==> config.mk <==
export PLATFORM = asap7
export DESIGN_NAME = pll_reset_sequencer
export DESIGN_NICKNAME = d
export VERILOG_FILES = /design/src/rtl/pll_reset_pkg.sv /design/src/rtl/pll_reset_sequencer_sync_bit.sv /design/src/rtl/pll_reset_sequencer.sv
export SDC_FILE = /design/constraint.sdc
export NUM_CORES = 1
export LEC_CHECK = 0
export ABC_AREA = 1
export BUFFER_PORTS_ARGS = -buffer_cell BUFx2_ASAP7_75t_R
export CAP_MARGIN = 20
export CORE_MARGIN = 2
export CORE_UTILIZATION = 55
export CORNER = BC
export DETAILED_ROUTE_END_ITERATION = 8
export PLACE_DENSITY = 0.78
export SYNTH_ARGS = -nofsm -noshare
export SYNTH_HDL_FRONTEND = slang
export SYNTH_SLANG_ARGS = --single-unit
==> constraint.sdc <==
# times in ps, capacitances in fF
create_clock -name clock -period 190 [get_ports clock]
set_input_delay 0 -clock clock [delete_from_list [all_inputs] [get_ports clock]]
set_output_delay 0 -clock clock [all_outputs]
set_load 1 [all_outputs]
==> src/rtl/pll_reset_pkg.sv <==
// pll_reset_pkg: shared types and constants for the PLL reset sequencer.
//   seq_state_e          - sequencer FSM states
//   *_DEF                - default parameter values for the sequencer
//   LOSS_CNT_MAX         - saturation value of the lock-loss counter
package pll_reset_pkg;

  typedef enum logic [1:0] {
    WAIT_LOCK = 2'd0,
    STABLE    = 2'd1,
    RELEASE   = 2'd2,
    RUN       = 2'd3
  } seq_state_e;

  localparam int SYNC_STAGES_DEF        = 2;
  localparam int LOCK_STABLE_CYCLES_DEF = 1024;
  localparam int STAGE_GAP_DEF          = 16;
  localparam int NUM_STAGES_DEF         = 3;

  localparam logic [7:0] LOSS_CNT_MAX = 8'hFF;

endpackage

==> src/rtl/pll_reset_sequencer_sync_bit.sv <==
// sync_bit: STAGES-deep flip-flop synchroniser for one asynchronous bit.
//   clk_i  - destination clock
//   rst_ni - asynchronous active-low clear (chain clears to 0)
//   d_i    - asynchronous input
//   q_o    - synchronised output (last flop of the chain)
module sync_bit
  import pll_reset_pkg::*;
#(
  parameter int STAGES = SYNC_STAGES_DEF
) (
  input  logic clk_i,
  input  logic rst_ni,
  input  logic d_i,
  output logic q_o
);

  logic [STAGES-1:0] chain_q;

  always_ff @(posedge clk_i or negedge rst_ni) begin
    if (!rst_ni) begin
      chain_q <= '0;
    end else begin
      chain_q <= {chain_q[STAGES-2:0], d_i};
    end
  end

  assign q_o = chain_q[STAGES-1];

endmodule

==> src/rtl/pll_reset_sequencer.sv <==
// pll_reset_sequencer: qualifies PLL lock stability, then releases NUM_STAGES
// active-high resets one at a time (bit 0 first). Lock loss or an external
// reset request re-asserts every stage at once.
//   clock           - domain clock (one PLL output)
//   resetn          - asynchronous active-low reset
//   pll_locked      - PLL lock, asynchronous to clock
//   ext_reset_req   - active-high reset request, asynchronous
//   reset_out       - per-stage resets, bit i released after bit i-1
//   ready           - high once every stage is released
//   lock_loss_count - saturating count of lock-loss aborts
module pll_reset_sequencer
  import pll_reset_pkg::*;
#(
  parameter int SYNC_STAGES        = SYNC_STAGES_DEF,
  parameter int LOCK_STABLE_CYCLES = LOCK_STABLE_CYCLES_DEF,
  parameter int STAGE_GAP          = STAGE_GAP_DEF,
  parameter int NUM_STAGES         = NUM_STAGES_DEF
) (
  input  logic                  clock,
  input  logic                  resetn,
  input  logic                  pll_locked,
  input  logic                  ext_reset_req,
  output logic [NUM_STAGES-1:0] reset_out,
  output logic                  ready,
  output logic [7:0]            lock_loss_count
);

  localparam int CNT_MAX = (LOCK_STABLE_CYCLES > STAGE_GAP) ? LOCK_STABLE_CYCLES : STAGE_GAP;
  localparam int CNT_W   = $clog2(CNT_MAX) + 1;

  localparam logic [CNT_W-1:0] CNT_ONE    = CNT_W'(1);
  localparam logic [CNT_W-1:0] LOCK_LAST  = CNT_W'(LOCK_STABLE_CYCLES - 1);
  localparam logic [CNT_W-1:0] GAP_LAST   = CNT_W'(STAGE_GAP - 1);
  localparam logic [3:0]       STAGE_LAST = 4'(NUM_STAGES - 1);

  function automatic logic [7:0] sat_inc(input logic [7:0] v);
    return (v == LOSS_CNT_MAX) ? v : v + 8'd1;
  endfunction

  logic lock_s;
  logic req_s;

  seq_state_e            state_q, state_d;
  logic [CNT_W-1:0]      cnt_q, cnt_d;
  logic [3:0]            stage_q, stage_d;
  logic [NUM_STAGES-1:0] rst_q, rst_d;
  logic                  ready_q, ready_d;
  logic [7:0]            loss_q, loss_d;
  logic                  abort;

  sync_bit #(.STAGES(SYNC_STAGES)) u_sync_lock (
    .clk_i  (clock),
    .rst_ni (resetn),
    .d_i    (pll_locked),
    .q_o    (lock_s)
  );

  sync_bit #(.STAGES(SYNC_STAGES)) u_sync_req (
    .clk_i  (clock),
    .rst_ni (resetn),
    .d_i    (ext_reset_req),
    .q_o    (req_s)
  );

  assign abort = !lock_s || req_s;

  always_comb begin
    state_d = state_q;
    cnt_d   = cnt_q;
    stage_d = stage_q;
    rst_d   = rst_q;
    ready_d = ready_q;
    loss_d  = loss_q;

    // Abort outranks any progress once the sequence has started.
    if (state_q != WAIT_LOCK && abort) begin
      state_d = WAIT_LOCK;
      cnt_d   = '0;
      stage_d = '0;
      rst_d   = '1;
      ready_d = 1'b0;
      if (!lock_s) begin
        loss_d = sat_inc(loss_q);
      end
    end else begin
      case (state_q)
        WAIT_LOCK: begin
          if (lock_s && !req_s) begin
            state_d = STABLE;
            cnt_d   = '0;
          end
        end
        STABLE: begin
          if (cnt_q == LOCK_LAST) begin
            // Shifting in zeros from bit 0 keeps releases strictly ordered.
            rst_d   = rst_q << 1;
            cnt_d   = '0;
            stage_d = 4'd1;
            if (NUM_STAGES == 1) begin
              ready_d = 1'b1;
              state_d = RUN;
            end else begin
              state_d = RELEASE;
            end
          end else begin
            cnt_d = cnt_q + CNT_ONE;
          end
        end
        RELEASE: begin
          if (cnt_q == GAP_LAST) begin
            rst_d   = rst_q << 1;
            cnt_d   = '0;
            stage_d = stage_q + 4'd1;
            if (stage_q == STAGE_LAST) begin
              ready_d = 1'b1;
              state_d = RUN;
            end
          end else begin
            cnt_d = cnt_q + CNT_ONE;
          end
        end
        RUN: begin
          state_d = RUN;
        end
        default: begin
          state_d = WAIT_LOCK;
        end
      endcase
    end
  end

  always_ff @(posedge clock or negedge resetn) begin
    if (!resetn) begin
      state_q <= WAIT_LOCK;
      cnt_q   <= '0;
      stage_q <= '0;
      rst_q   <= '1;
      ready_q <= 1'b0;
      loss_q  <= '0;
    end else begin
      state_q <= state_d;
      cnt_q   <= cnt_d;
      stage_q <= stage_d;
      rst_q   <= rst_d;
      ready_q <= ready_d;
      loss_q  <= loss_d;
    end
  end

  assign reset_out       = rst_q;
  assign ready           = ready_q;
  assign lock_loss_count = loss_q;

endmodule

# Word-level counts from Yosys, hierarchy flattened
# Cells that the tools add are included.
dict set report word_totals {
  wordCells 64
  ram_bits 0
  memories 0
  register_bits 33
  out_inout_bits 12
  latchBits 0
  input_bits 4
  romBits 0
}
dict set report classes {
  add_sub_neg 3
  shifts 0
  mul 0
  reduce_logical 17
  order_cmp 0
  bitwise_logic 2
  n_div 0
  mux 23
  eq_ne 11
}
# operator count
set op_table {}
lappend op_table {{$mux 11} 4}
lappend op_table {{$pmux 11 s3} 1}
lappend op_table {{$mux 4} 3}
lappend op_table {{$ne 3x3->1 const B} 4}
lappend op_table {{$add 11x1->11 const B} 1}
lappend op_table {{$eq 11x10->1 const B} 1}
lappend op_table {{$eq 11x4->1 const B} 1}
lappend op_table {{$mux 2} 5}
lappend op_table {{$mux 3} 3}
lappend op_table {{$reduce_and 3->1} 3}
lappend op_table {{$add 8x1->8 const B} 1}
lappend op_table {{$eq 8x8->1 const B} 1}
lappend op_table {{$pmux 2 s4} 1}
lappend op_table {{$pmux 4 s2} 1}
lappend op_table {{$reduce_bool 2->1} 4}
lappend op_table {{$pmux 3 s2} 1}
lappend op_table {{$add 4x1->4 const B} 1}
lappend op_table {{$eq 2x2->1 const B} 2}
lappend op_table {{$eq 4x2->1 const B} 1}
lappend op_table {{$mux 1} 4}
lappend op_table {{$reduce_and 4->1} 1}
lappend op_table {{$reduce_bool 4->1} 1}
lappend op_table {{$reduce_bool 3->1} 1}
lappend op_table {{$eq 2x1->1 const B} 1}
lappend op_table {{other kinds (6)} 9}

# Logic depth before layout (Yosys ltp)
# Gate-level depths: netlist of run 1.
dict set report depth {
  ltp_word 5
  depth_mapped 8
  depth_no_buf 8
}

# Modules after synthesis
# A second synthesis of run 1 with hierarchy kept.
dict set report hier_totals {
  cells_unflattened 231
  area_unflattened_um2 31.857
}
# mod seq_area_each_um2 area_each_um2 cells_per_inst instances
set modules_own_cells {}
lappend modules_own_cells {pll_reset_sequencer 10.993 29.962 221 1}
lappend modules_own_cells {sync_bit 0.758 0.948 5 2}

# Least setup slack after synthesis of run 1
# Ideal clock, no wire load.
dict set report synth_path {
  path_type {flip-flop to flip-flop}
  from {register cnt_q[0]}
  to {register state_q[1]}
  period_less_slack_ps 202.1
  slack_ps -12.1
  path_stages_with_launch 8
  arrival_time_ps 195.0
  n_path_buf 0
  setup_time_ps 7.1
  required_time_ps 182.9
  path_cell_list {DFFASRHQNx1 NOR2x2 NAND2x2 NOR2x2 AOI21x1 INVx6 NAND2x1 AOI21x1}
}
dict set report synth_between {
  elab_chain_len 3
  elab_cells_between_ends 5
  classes_between {eq/ne (4); reduce/logical (1)}
}
# item line_no
set synth_rtl {}
lappend synth_rtl {{from (decl)} pll_reset_sequencer.sv:44} ;# logic [CNT_W-1:0] cnt_q, cnt_d;
lappend synth_rtl {{from (signal assigned)} pll_reset_sequencer.sv:142} ;# cnt_q <= cnt_d;
lappend synth_rtl {{$eq 11x4->1 or $eq 11x10->1 (tied branches)} {pll_reset_sequencer.sv:110, pll_reset_sequencer.sv:94}}
lappend synth_rtl {{$ne 3x3->1 (no line)} --}
lappend synth_rtl {{$reduce_and 4->1 (no line) (*)} --}
lappend synth_rtl {{to (signal assigned)} pll_reset_sequencer.sv:141} ;# state_q <= state_d;
lappend synth_rtl {{to (decl)} pll_reset_sequencer.sv:43} ;# seq_state_e state_q, state_d;
# Every way passes the cells marked *; elsewhere a longest branch is shown, timed or not.
# A chain may end at the register's enable or synchronous reset.

# Worst setup path after layout of run 1
dict set report layout_path {
  from {register state_q[0]}
  to {register stage_q[1]}
}
dict set report layout_between {
  elab_chain_len 4
  elab_cells_between_ends 10
  classes_between {eq/ne (4); mux (2); reduce/logical (4)}
}
# item line_no
set layout_rtl {}
lappend layout_rtl {{$reduce_bool 2->1} pll_reset_sequencer.sv:76} ;# if (state_q != WAIT_LOCK && abort) begin
lappend layout_rtl {{$logic_and 1x1->1} pll_reset_sequencer.sv:76}
lappend layout_rtl {{$ne 3x3->1 (no line) or $reduce_bool 3->1 (tied branches)} --}
lappend layout_rtl {{$reduce_and 3->1 (no line)} --}
lappend layout_rtl {{to (signal assigned)} pll_reset_sequencer.sv:143} ;# stage_q <= stage_d;
lappend layout_rtl {{to (decl)} pll_reset_sequencer.sv:45} ;# logic [3:0] stage_q, stage_d;
# Several ways; a longest one is shown, not always the timed one.

==> results of run 1 <==
[sequential cells by signal (all words and copies together), names as in the netlist]
name	count
state_q	2
u_sync_lock.chain_q	2
cnt_q	11
ready	1
stage_q	4
reset_out	3
lock_loss_count	8
u_sync_req.chain_q	2
[cells in the final DEF (no fill, tap or decap)]
cell type    Yosys  layout
AND2x2           5       5
AND3x1           3       3
AND4x1           1       1
AO21x1          10      10
AO22x1           1       1
AOI21x1         19      19
BUFx2            2      35
BUFx3            1      23
BUFx6f           0       2
BUFx8            0       1
DFFASRHQNx1     33      33
INVx1           39      38
INVx2            1       2
INVx3            1       1
INVx6            1       1
NAND2x1         43      39
NAND2x2          1       5
NAND3x1         10      10
NOR2x1          22      20
NOR2x2           2       4
NOR3x1           5       5
OA21x2           3       3
OAI21x1         16      16
OAI22x1          3       3
OR2x2            1       1
OR3x2            1       1
OR4x1            2       2
TIEHIx1          1      33
XNOR2x2          1       1
XOR2x2           8       8
[cell type report]
type	instances	area share, %
Multi-Input combinational cell	157	43.5
Sequential cell	33	31.4
Timing Repair Buffer	54	11.1
Inverter	42	4.94
Tap cell	54	3.95
Tie cell	33	3.62
Clock buffer	7	1.54
[power breakdown]
| part | switching (W) | internal (W) | total (W) | leakage (nW) |
|---|---|---|---|---|
| clock | 0.0000839 | 0.0000658 | 0.000150 | 0.413 |
| sequential | 0.0000429 | 0.000272 | 0.000315 | 3.55 |
| combinational | 0.000410 | 0.000306 | 0.000716 | 16.3 |
[worst max-delay path, delay by kind of cell, from the launching register on]
| kind | cells | cell delay, ps |
|---|---|---|
| flops | 1 | 52 |
| buf+inv | 3 | 46 |
| compound gates | 2 | 30 |
| simple gates | 4 | 46 |
[logic make-up (layout without fill, tap and decap cells)]
logic type      count (synthesis)  in the layout  share of synthesized area [%]
compound gates                 52             52                           18.4
other cells                     1             33                          0.138
simple gates                   96             96                           30.6
xor+xnor                        9              9                           4.55
flops                          33             33                           39.4
buf+inv                        45            103                           6.89
[per-stage QoR]
| step | setup TNS [ps] | hold slack (ps) |
|---|---|---|
| after floorplan | -54.9 | -25.8 |
| after global placement | 0 | 1.14 |
| after detailed placement | -0.742 | 1.23 |
| after CTS | 0 | 6.36 |
| after global routing | -27.0 | 6.81 |
| final | 0 | 8.14 |
[layer usage]
metal | part of all wire, % | wire [microns] | up-vias | GRT usage, %
M1 | - | - | 888 | -
M2 | 36 | 202 | 1188 | 11.6
M3 | 52 | 291 | 108 | 11.3
M4 | 10 | 58 | 13 | 1.82
M5 | 1.6 | 9 | 0 | 1.21
M6 | 0 | 0 | 0 | 0
M7 | 0 | 0 | - | 0
[worst paths after layout]
path	start	endpoint	cells after the start	slack, ps
max	state_q[0]	stage_q[1]	9	0.4
min	pll_locked	u_sync_lock.chain_q[0]	5	8
max reg2reg	state_q[0]	stage_q[1]	9	0.4
min reg2reg	u_sync_req.chain_q[0]	u_sync_req.chain_q[1]	1	33
max in group asynchronous	resetn	cnt_q[2]	6	132
min in group asynchronous	resetn	reset_out[2]	6	12
[timing repair]
action,4_1_cts,5_1_grt
gates cloned,0,0
hold buffers,14,0
resized for setup,3,3
endpoints found under the hold margin,35,0
pin swaps,2,4
setup buffers,4,3
setup endpoints to repair,6,8
==> out/results.tsv, run 1 <==
stage	metric	value	unit
run_status	run status	completed	
layout	area overhead of the layout relative to synthesis	25.6	%
route	wire length reported by the detailed router	561	microns
route	Wirelength per Cell	1.48	microns
route	via density per instance	5.78	
timing	worst-case headroom to the max-slew limit	69.8	%
route	Iter 0 DRT Violations	30	
global_route	gr ovfl total	0	
logic_synthesis	most used flip-flop cell after synthesis	DFFASRHQNx1	
die	Die Outline Area	134	sq um
die	number of top-level design ports	16	
die	initial standard-cell utilization of the core	58.0	%
die	die extent in x	11.6	microns
timing	final number of hold-violating endpoints	0	
logic_synthesis	count of different cell masters after synthesis	28	
layout	number of non-filler instances in the completed layout	380	
setup_path	stage delay of the slowest cell on the critical path	52	ps
timing	slew at the pin closest to its max-slew limit	96.5	ps
layout	number of antenna cells inserted	0	
cts	number of clock sinks	33	
pwr	power density over the cells	29600	mW/mm^2
logic_synthesis	synthesized netlist cell count	236	
timing	PnR worst setup slack	0.382	ps
timing	Period minus WS final	190	ps
worst_hold_path	type of the tightest min-delay check	in2reg	
logic_synthesis	synth cell count leaders	43 x NAND2x1, 39 x INVx1, 33 x DFFASRHQNx1, 22 x NOR2x1, 19 x AOI21x1	
setup_path	CP Launch Type	flip-flop	
route	via count	2197	
logic_synthesis	Seq/Total Area, Yosys	39.4	%
die	core box area	54.7	sq um
cts	clock latency of the later-clocked register in the worst-skew pair	37	ps
layout	summed area of non-filler cells in the final layout	39.9	sq um
layout	net count of the finished layout	330	
placed_design	DP Area	37.3	sq um
setup_path	largest fanout on the critical path	6	
cts	# H-tree levels	2	
layout	share of post-route cells with drive strength above 1	28.5	%
setup_path	nature of the critical path endpoint	flip-flop	
pwr	leakage dissipation	20.3	nW
route	DR DRC count	0	
logic_synthesis	most numerous cell in the Yosys netlist	NAND2x1	
placed_design	total instance count after detailed placement	352	
setup_path	ordered list of cells on the worst path	BUFx3 -> NAND2x2 -> INVx2 -> OAI21x1 -> NOR2x1 -> AOI21x1 -> BUFx6f -> NAND3x1 -> NAND2x1	
cts	Clk pin slew, worst setup/hold paths	22	ps
logic_synthesis	post-synthesis sequential element count	33	
timing	Final Slew Violations	0	
cts	TritonCTS clock tree	built	
timing	RSZ-0062 raised after global routing	true	
global_route	number of global-route vias before repair	2134	
timing	timing-limited maximum frequency	5270	MHz
setup_path	Max stage delay cell, worst path	DFFASRHQNx1	
cts	Root Buffer Master	BUFx2	
die	DIE HEIGHT	11.6	microns
logic_synthesis	Mapped Area	31.7	sq um
layout	Finished Core Util	72.9	%
logic_synthesis	mean cell area of the mapped netlist	0.134	sq um
layout	area of the multi-input gates	17.4	sq um
timing	Setup-failing EPs final	0	
placed_design	sum of net half-perimeters after detailed placement	426	microns
job	max_cap viols	0	
setup_path	arrival time at the worst endpoint	213	ps
layout	layout filler cell count	265	
cts	clock buffer count from CTS	5	
pwr	post-layout total power	0.00118	W
layout	area occupied by registers	12.5	sq um
logic_synthesis	ys async rst share	100	%
logic_synthesis	Area contributors post-synth	DFFASRHQNx1 39%, NAND2x1 12%, AOI21x1 7.0%	
placed_design	IO Port Bufs	15	
route	First-pass DRT Iterations	3	
global_route	largest net degree at the start of global routing	31	
placed_design	Post-Place Setup Slack	-0.540	ps
cts	maximum number of buffers from clock root to sink	2	
pwr	worst ir drop on vdd	8100	uV
timing	Tcrit/Tclk final	99.8	%
global_route	global-route wire length before repair	966	microns
logic_synthesis	share of the synthesized area in the top cell type	39.4	%
timing	worst-case clock skew	2.93	ps
global_route	all-layer global routing usage	5.36	%
placed_design	final weighted congestion in routability-driven placement	0.548	
route	Routed Antenna Nets	0	
logic_synthesis	Yosys warning total	1	
setup_path	startpoint-to-endpoint class of the critical path	reg2reg	
setup_path	required time at the endpoint of the critical path	214	ps
logic_synthesis	cell accounting for the most synthesized area	DFFASRHQNx1	
die	row cnt	27	
(Power assumes the default switching activity.)
==> inputs of run 2 (changes only) <==
PLACE_DENSITY = not set   (was 0.78)
PLACE_DENSITY_LB_ADDON = 0.05   (was not set)
SYNTH_HIERARCHICAL = 1   (was not set)
SYNTH_MINIMUM_KEEP_SIZE = 0   (was not set)
==> out/results.tsv, run 2 <==
stage	metric	value	unit	change
setup_path	stage delay of the slowest cell on the critical path	48	ps	-4 ps
logic_synthesis	share of the synthesized area in the top cell type	39.3	%	-0.14 points
layout	register with the highest flop count	cnt_q		
cts	Root Buffer Master	BUFx2		
timing	Period minus WS final	184	ps	-5.28 ps
setup_path	FF-to-FF setup slack	6	ps	+5 ps
layout	share of post-route cells with drive strength above 1	33.1	%	+4.6 points
logic_synthesis	synthesized netlist cell count	231		-2.1%
global_route	global-route wire length before repair	861	microns	-11%
die	core box area	54.7	sq um	unchanged
logic_synthesis	Mapped Area	31.9	sq um	+0.37%
cts	maximum number of buffers from clock root to sink	2		unchanged
route	Wirelength per Cell	1.34	microns	-9.1%
setup_path	largest fanout on the critical path	6		unchanged
pwr	post-layout total power	0.00112	W	-5.2%
logic_synthesis	synth cell count leaders	40 x NAND2x1, 35 x INVx1, 33 x DFFASRHQNx1, 23 x OAI21x1, 19 x NOR2x1		
timing	final number of hold-violating endpoints	0		unchanged
timing	Setup-failing EPs final	0		unchanged
route	Iter 0 DRT Violations	37		+23%
placed_design	final weighted congestion in routability-driven placement	0.580		+5.9%
layout	net count of the finished layout	326		-1.2%
pwr	internal power summed over all cells	0.000593	W	-8.0%
logic_synthesis	most numerous cell in the Yosys netlist	NAND2x1		
pwr	Net Sw Power	0.000526	W	-1.9%
layout	number of flip-flops under the largest register name	11		unchanged
logic_synthesis	Area contributors post-synth	DFFASRHQNx1 39%, NAND2x1 11%, OAI21x1 8.4%		
placed_design	sum of net half-perimeters after detailed placement	399	microns	-6.2%
logic_synthesis	Seq/Total Area, Yosys	39.3	%	-0.14 points
timing	worst hold slack	4.24	ps	-3.89 ps
pwr	leakage dissipation	21.4	nW	+5.3%
timing	timing-limited maximum frequency	5420	MHz	+2.9%
pwr	power density over the cells	27900	mW/mm^2	-5.9%
setup_path	CP Launch Type	flip-flop		
setup_path	ordered list of cells on the worst path	INVx3 -> INVx3 -> NOR2x2 -> BUFx6f -> OAI21x1 -> NOR2x1 -> AOI21x1 -> BUFx6f -> NAND3x1 -> NAND2x1		
run_status	run status	completed		
cts	clock latency of the later-clocked register in the worst-skew pair	40	ps	+3 ps
timing	worst-case headroom to the max-slew limit	69.7	%	-0.14 points
layout	number of antenna cells inserted	0		unchanged
die	initial standard-cell utilization of the core	58.2	%	+0.21 points
pwr	relative contribution of combinational cells to total power	59.3	%	-1.3 points
route	Routed Antenna Nets	0		unchanged
logic_synthesis	Yosys warning total	34		+33
die	row cnt	27		unchanged
global_route	number of global-route vias before repair	1969		-7.7%
setup_path	R2R depth	10		+1
logic_synthesis	count of different cell masters after synthesis	28		unchanged
route	DR DRC count	0		unchanged
setup_path	worst r2r dst	reset_out[1]		
global_route	gr ovfl total	0		unchanged
cts	# H-tree levels	2		unchanged
timing	worst-case clock skew	4.31	ps	+1.37 ps
worst_hold_path	type of the tightest min-delay check	in2reg		
timing	RSZ-0062 raised after global routing	false		
logic_synthesis	ys async rst share	100	%	unchanged
pwr	worst ir drop on vdd	6620	uV	-18%
global_route	largest net degree at the start of global routing	31		unchanged
die	Die Outline Area	135	sq um	+0.24%
route	via density per instance	5.54		-4.2%
worst_hold_path	Endpoint, Worst Hold	u_sync_lock/chain_q[0]		
setup_path	startpoint-to-endpoint class of the critical path	reg2reg		
cts	number of clock sinks	33		unchanged
logic_synthesis	cell accounting for the most synthesized area	DFFASRHQNx1		
placed_design	IO Port Bufs	15		unchanged
timing	slew at the pin closest to its max-slew limit	97.0	ps	+0.457 ps
global_route	all-layer global routing usage	4.76	%	-0.61 points
cts	clock buffer count from CTS	5		unchanged
setup_path	source of the worst register-to-register timing path	u_sync_lock/chain_q[1]		
setup_path	arrival time at the worst endpoint	210	ps	-3 ps
cts	TritonCTS clock tree	built		
setup_path	nature of the critical path endpoint	flip-flop		
logic_synthesis	mean cell area of the mapped netlist	0.138	sq um	+2.5%
route	via count	2089		-4.9%
cts	Clk pin slew, worst setup/hold paths	28	ps	+6 ps
logic_synthesis	post-synthesis sequential element count	33		unchanged
worst_hold_path	hold path startpoint	pll_locked		
die	DIE HEIGHT	11.6	microns	+0.12%
layout	most frequent cells in the layout	37 x NAND2x1, 34 x BUFx2, 33 x DFFASRHQNx1, 33 x TIEHIx1, 32 x INVx1		
route	wire length reported by the detailed router	506	microns	-9.8%
layout	commonest non-fill, non-tap cell in the layout	NAND2x1		
timing	Final Slew Violations	0		unchanged
logic_synthesis	most used flip-flop cell after synthesis	DFFASRHQNx1		
job	max_cap viols	0		unchanged
setup_path	Max stage delay cell, worst path	DFFASRHQNx1		
worst_hold_path	worst hold stages	5		unchanged
layout	area overhead of the layout relative to synthesis	26.1	%	
pwr	proportion of power drawn by flip-flops and latches	27.4	%	+0.7 points
route	First-pass DRT Iterations	4		+1
pwr	clock power share	13.3	%	+0.6 points
die	number of top-level design ports	16		unchanged
setup_path	required time at the endpoint of the critical path	216	ps	+2 ps
die	die extent in x	11.6	microns	+0.12%
timing	Tcrit/Tclk final	97.0	%	-2.8 points
pwr	sw frac	47.0	%	+1.6 points
-- run 2: metrics by stage --
stage	setup WS, ps	cell area, sq um	TNS [ps]	util (%)	cells
6_report	5.66	40.2	0	73.4	377
5_1_grt	0.0126	40.2	0	73.4	377
4_1_cts	2.25	39.4	0	72.0	372
3_5_place_dp	3.49	37.6	0	68.7	349
3_3_place_gp	5.91	37.6	0	68.7	349
2_1_floorplan	-7.43	33.2	-59.0	-	261
-- run 2: critical path: cells and delay by family (launching register included) --
family,cells,cell delay (ps)
buffers and inverters,4,47
AND/OR/NAND/NOR,4,42
AO/OA/AOI/OAI,2,30
flip-flops,1,48
-- run 2: power groups by stage --
stage               combinational, W  clock (W)  sequential [W]
global route                0.000696   0.000159        0.000311
finish                      0.000664   0.000149        0.000307
global placement            0.000597          0        0.000314
CTS                         0.000628   0.000150        0.000308
floorplan                   0.000455          0        0.000322
detailed placement          0.000603          0        0.000314
-- run 2: repair_timing --
| item | 4_1_cts | 5_1_grt |
|---|---|---|
| pin swaps | 0 | 5 |
| gates resized for setup | 0 | 10 |
| endpoints found under the hold margin | 35 | 0 |
| endpoints found under the setup margin | 6 | 10 |
| setup buffers | 1 | 5 |
| hold buffers | 14 | 0 |
-- run 2: worst max path at each step --
stage	from	end	slack, ps	cells after the start
2_1_floorplan	cnt_q[0]	reset_out[1]	-7	7
3_3_place_gp	u_sync_lock/chain_q[1]	reset_out[1]	6	9
3_5_place_dp	u_sync_lock/chain_q[1]	reset_out[2]	3	9
4_1_cts	u_sync_lock/chain_q[1]	reset_out[1]	2	10
5_1_grt	u_sync_lock/chain_q[1]	reset_out[1]	0.01	10
6_report	u_sync_lock/chain_q[1]	reset_out[1]	6	10
-- run 2: cell type report --
| class | instances | area, sq um |
|---|---|---|
| Timing Repair Buffer | 57 | 4.74 |
| Multi-Input combinational cell | 151 | 17.2 |
| Fill cell | 306 | 14.6 |
| Tie cell | 33 | 1.44 |
| Tap cell | 54 | 1.57 |
| Sequential cell | 33 | 12.5 |
| Clock buffer | 5 | 0.365 |
| Inverter | 41 | 2.08 |
| Clock inverter | 3 | 0.262 |
-- run 2: kinds of logic (layout without fill, tap and decap cells) --
kind of cell,Yosys count,in the layout,synth area share (%)
and+or+nand+nor,89,89,28.6
AOI/OAI and AO/OA,49,49,17.9
buffers and inverters,44,106,7.28
DFF,33,33,39.3
xor gates and xnor gates,13,13,6.54
other,3,33,0.412
-- run 2: layer usage --
metal / wire, microns / track usage [%] / share of wire, %
M3: 263 / 10.1 / 52
M2: 200 / 9.99 / 40
M5: 10 / 1.12 / 2.0
M6: 0 / 0 / 0
M4: 31 / 1.73 / 6.1
M7: 0 / 0 / 0
==> inputs of run 3 (changes only) <==
clock period = 230 ps   (was 190 ps; I/O delays follow)
==> out/results.tsv, run 3 (synthesis gave the netlist of run 2 again) <==
stage	metric	value	unit	change
die	core box area	54.7	sq um	unchanged
setup_path	stage delay of the slowest cell on the critical path	60	ps	+12 ps
setup_path	largest fanout on the critical path	6		unchanged
setup_path	ordered list of cells on the worst path	NOR2x2 -> NAND2x2 -> NOR2x2 -> AOI21x1 -> BUFx3 -> OAI21x1 -> NAND2x1		
cts	maximum number of buffers from clock root to sink	2		unchanged
route	via count	2037		-2.5%
timing	worst-case clock skew	3.78	ps	-0.525 ps
die	die extent in x	11.6	microns	unchanged
layout	most frequent cells in the layout	40 x NAND2x1, 35 x INVx1, 35 x BUFx2		
route	Wirelength per Cell	1.41	microns	+5.0%
cts	# H-tree levels	2		unchanged
cts	TritonCTS clock tree	built		
placed_design	total instance count after detailed placement	332		-4.9%
global_route	all-layer global routing usage	4.83	%	+0.070 points
route	wire length reported by the detailed router	499	microns	-1.4%
layout	number of antenna cells inserted	0		unchanged
timing	timing-limited maximum frequency	4850	MHz	-11%
setup_path	required time at the endpoint of the critical path	254	ps	+38 ps
placed_design	sum of net half-perimeters after detailed placement	381	microns	-4.5%
global_route	M2 track demand over resource in global routing	10.7	%	+0.69 points
timing	worst-case headroom to the max-slew limit	68.6	%	-1.1 points
job	max_cap viols	0		unchanged
die	DIE HEIGHT	11.6	microns	unchanged
route	M2 wire length	207	microns	+3.5%
route	M3 routed WL	256	microns	-2.7%
timing	Setup-failing EPs final	0		unchanged
layout	commonest non-fill, non-tap cell in the layout	NAND2x1		
layout	register with the highest flop count	cnt_q		
die	initial standard-cell utilization of the core	58.2	%	unchanged
global_route	Most Crowded Layer GR	M2		
global_route	number of global-route vias before repair	1889		-4.1%
global_route	global-route wire length before repair	873	microns	+1.4%
timing	Final Slew Violations	0		unchanged
cts	# resized after CTS	0		unchanged
timing	Period minus WS final	206	ps	+21.7 ps
placed_design	IO Port Bufs	15		unchanged
layout	number of non-filler instances in the completed layout	354		-6.1%
setup_path	library cell appearing most often on the critical path	NOR2x2		
setup_path	arrival time at the worst endpoint	230	ps	+20 ps
die	row cnt	27		unchanged
setup_path	Max stage delay cell, worst path	DFFASRHQNx1		
layout	number of flip-flops under the largest register name	11		unchanged
route	DR DRC count	0		unchanged
cts	number of clock sinks	33		unchanged
pwr	power density over the cells	23300	mW/mm^2	-16%
route	Iter 0 DRT Violations	29		-22%
route	First-pass DRT Iterations	2		-2
setup_path	nature of the critical path endpoint	flip-flop		
die	number of top-level design ports	16		unchanged
timing	slew at the pin closest to its max-slew limit	100	ps	+3.51 ps
timing	RSZ-0062 raised after global routing	false		
global_route	M3 usage in global routing	9.94	%	-0.20 points
route	length of routed M4 wiring	26	microns	-16%
pwr	worst ir drop on vdd	5360	uV	-19%
layout	share of post-route cells with drive strength above 1	25.7	%	-7.5 points
cts	Root Buffer Master	BUFx2		
cts	clock buffer count from CTS	5		unchanged
setup_path	Largest delay share family, worst path	simple AND/OR/NAND/NOR gates		
timing	Tcrit/Tclk final	89.6	%	-7.5 points
setup_path	Buf/Inv on CP	1		-3
setup_path	startpoint-to-endpoint class of the critical path	reg2reg		
timing	Final TNS setup	0	ps	unchanged
worst_hold_path	type of the tightest min-delay check	in2reg		
cts	Clk pin slew, worst setup/hold paths	23	ps	-5 ps
layout	area overhead of the layout relative to synthesis	19.0	%	
global_route	gr ovfl total	0		unchanged
timing	final number of hold-violating endpoints	0		unchanged
route	via density per instance	5.75		+3.8%
layout	net count of the finished layout	303		-7.1%
die	Die Outline Area	135	sq um	unchanged
setup_path	CP Launch Type	flip-flop		
route	Routed Antenna Nets	0		unchanged
placed_design	final weighted congestion in routability-driven placement	0.565		-2.7%
run_status	run status	completed		
pwr	leakage dissipation	18.6	nW	-13%
global_route	largest net degree at the start of global routing	31		unchanged
cts	clock latency of the later-clocked register in the worst-skew pair	38	ps	about the same
global_route	GR Util M4	1.70	%	-0.029 points
==> run 3: changes by cell type in the layout (fill, tap and decap cells not counted), sizes merged <==
cell and change:
INV -3, BUF -20
==> run 3: layout make-up <==
class | instances | area (sq um)
sequential | 33 | 12.5
inverter | 41 | 2.03
clock buffer | 8 | 0.904
tie | 33 | 1.44
tap | 54 | 1.57
timing repair buffer | 34 | 2.55
fill | 314 | 16.8
multi-input combinational | 151 | 16.9
==> run 3: path summary, 6_finish.rpt <==
check                                       startpoint                      to  cells after the start  slack (ps)
worst max-delay path                          cnt_q[1]              stage_q[1]                      7          24
worst min-delay path                        pll_locked  u_sync_lock/chain_q[0]                      5           6
worst max register to register                cnt_q[1]              stage_q[1]                      7          24
worst min register to register  u_sync_lock/chain_q[0]  u_sync_lock/chain_q[1]                      1          35
max in group asynchronous                       resetn                cnt_q[8]                      6         171
min in group asynchronous                       resetn            reset_out[2]                      6          11
==> run 3: worst reg2reg max path: cells and delay by family, from the launching register on <==
family / cells / stage delay (ps)
AO/OA/AOI/OAI: 2 / 40
flip-flops: 1 / 60
buffers and inverters: 1 / 26
AND/OR/NAND/NOR: 4 / 67
==> run 3: metal layers <==
| layer | vias up | part of all wire (%) |
|---|---|---|
| M7 | - | 0 |
| M6 | 0 | 0 |
| M5 | 0 | 1.8 |
| M4 | 16 | 5.2 |
| M3 | 61 | 51 |
| M2 | 1135 | 41 |
| M1 | 825 | - |
==> run 3: metrics by stage <==
step | worst slack, ps | util [%] | power [W] | hold WS [ps] | area, sq um
global placement | 31.2 | 65.8 | 0.000714 | 1.10 | 36.0
finish | 24.0 | 69.3 | 0.000882 | 6.14 | 37.9
detailed placement | 28.1 | 65.8 | 0.000717 | 1.15 | 36.0
global route | 17.2 | 69.3 | 0.000920 | 5.32 | 37.9
CTS | 24.5 | 69.3 | 0.000888 | 5.35 | 37.9
floorplan | 28.4 | - | 0.000638 | -25.8 | 33.2
==> run 3: power by group <==
part           switching [W]  internal [W]  leakage [nW]  total [W]
combinational       0.000280      0.000172          14.4   0.000451
clock              0.0000752     0.0000933         0.718   0.000168
sequential         0.0000456      0.000217          3.53   0.000262
total               0.000401      0.000482          18.6   0.000882
==> run 3: timing repair <==
item | in CTS | in global routing
hold buffers | 14 | 0
hold endpoints to repair | 35 | 0
setup buffers | 0 | 0
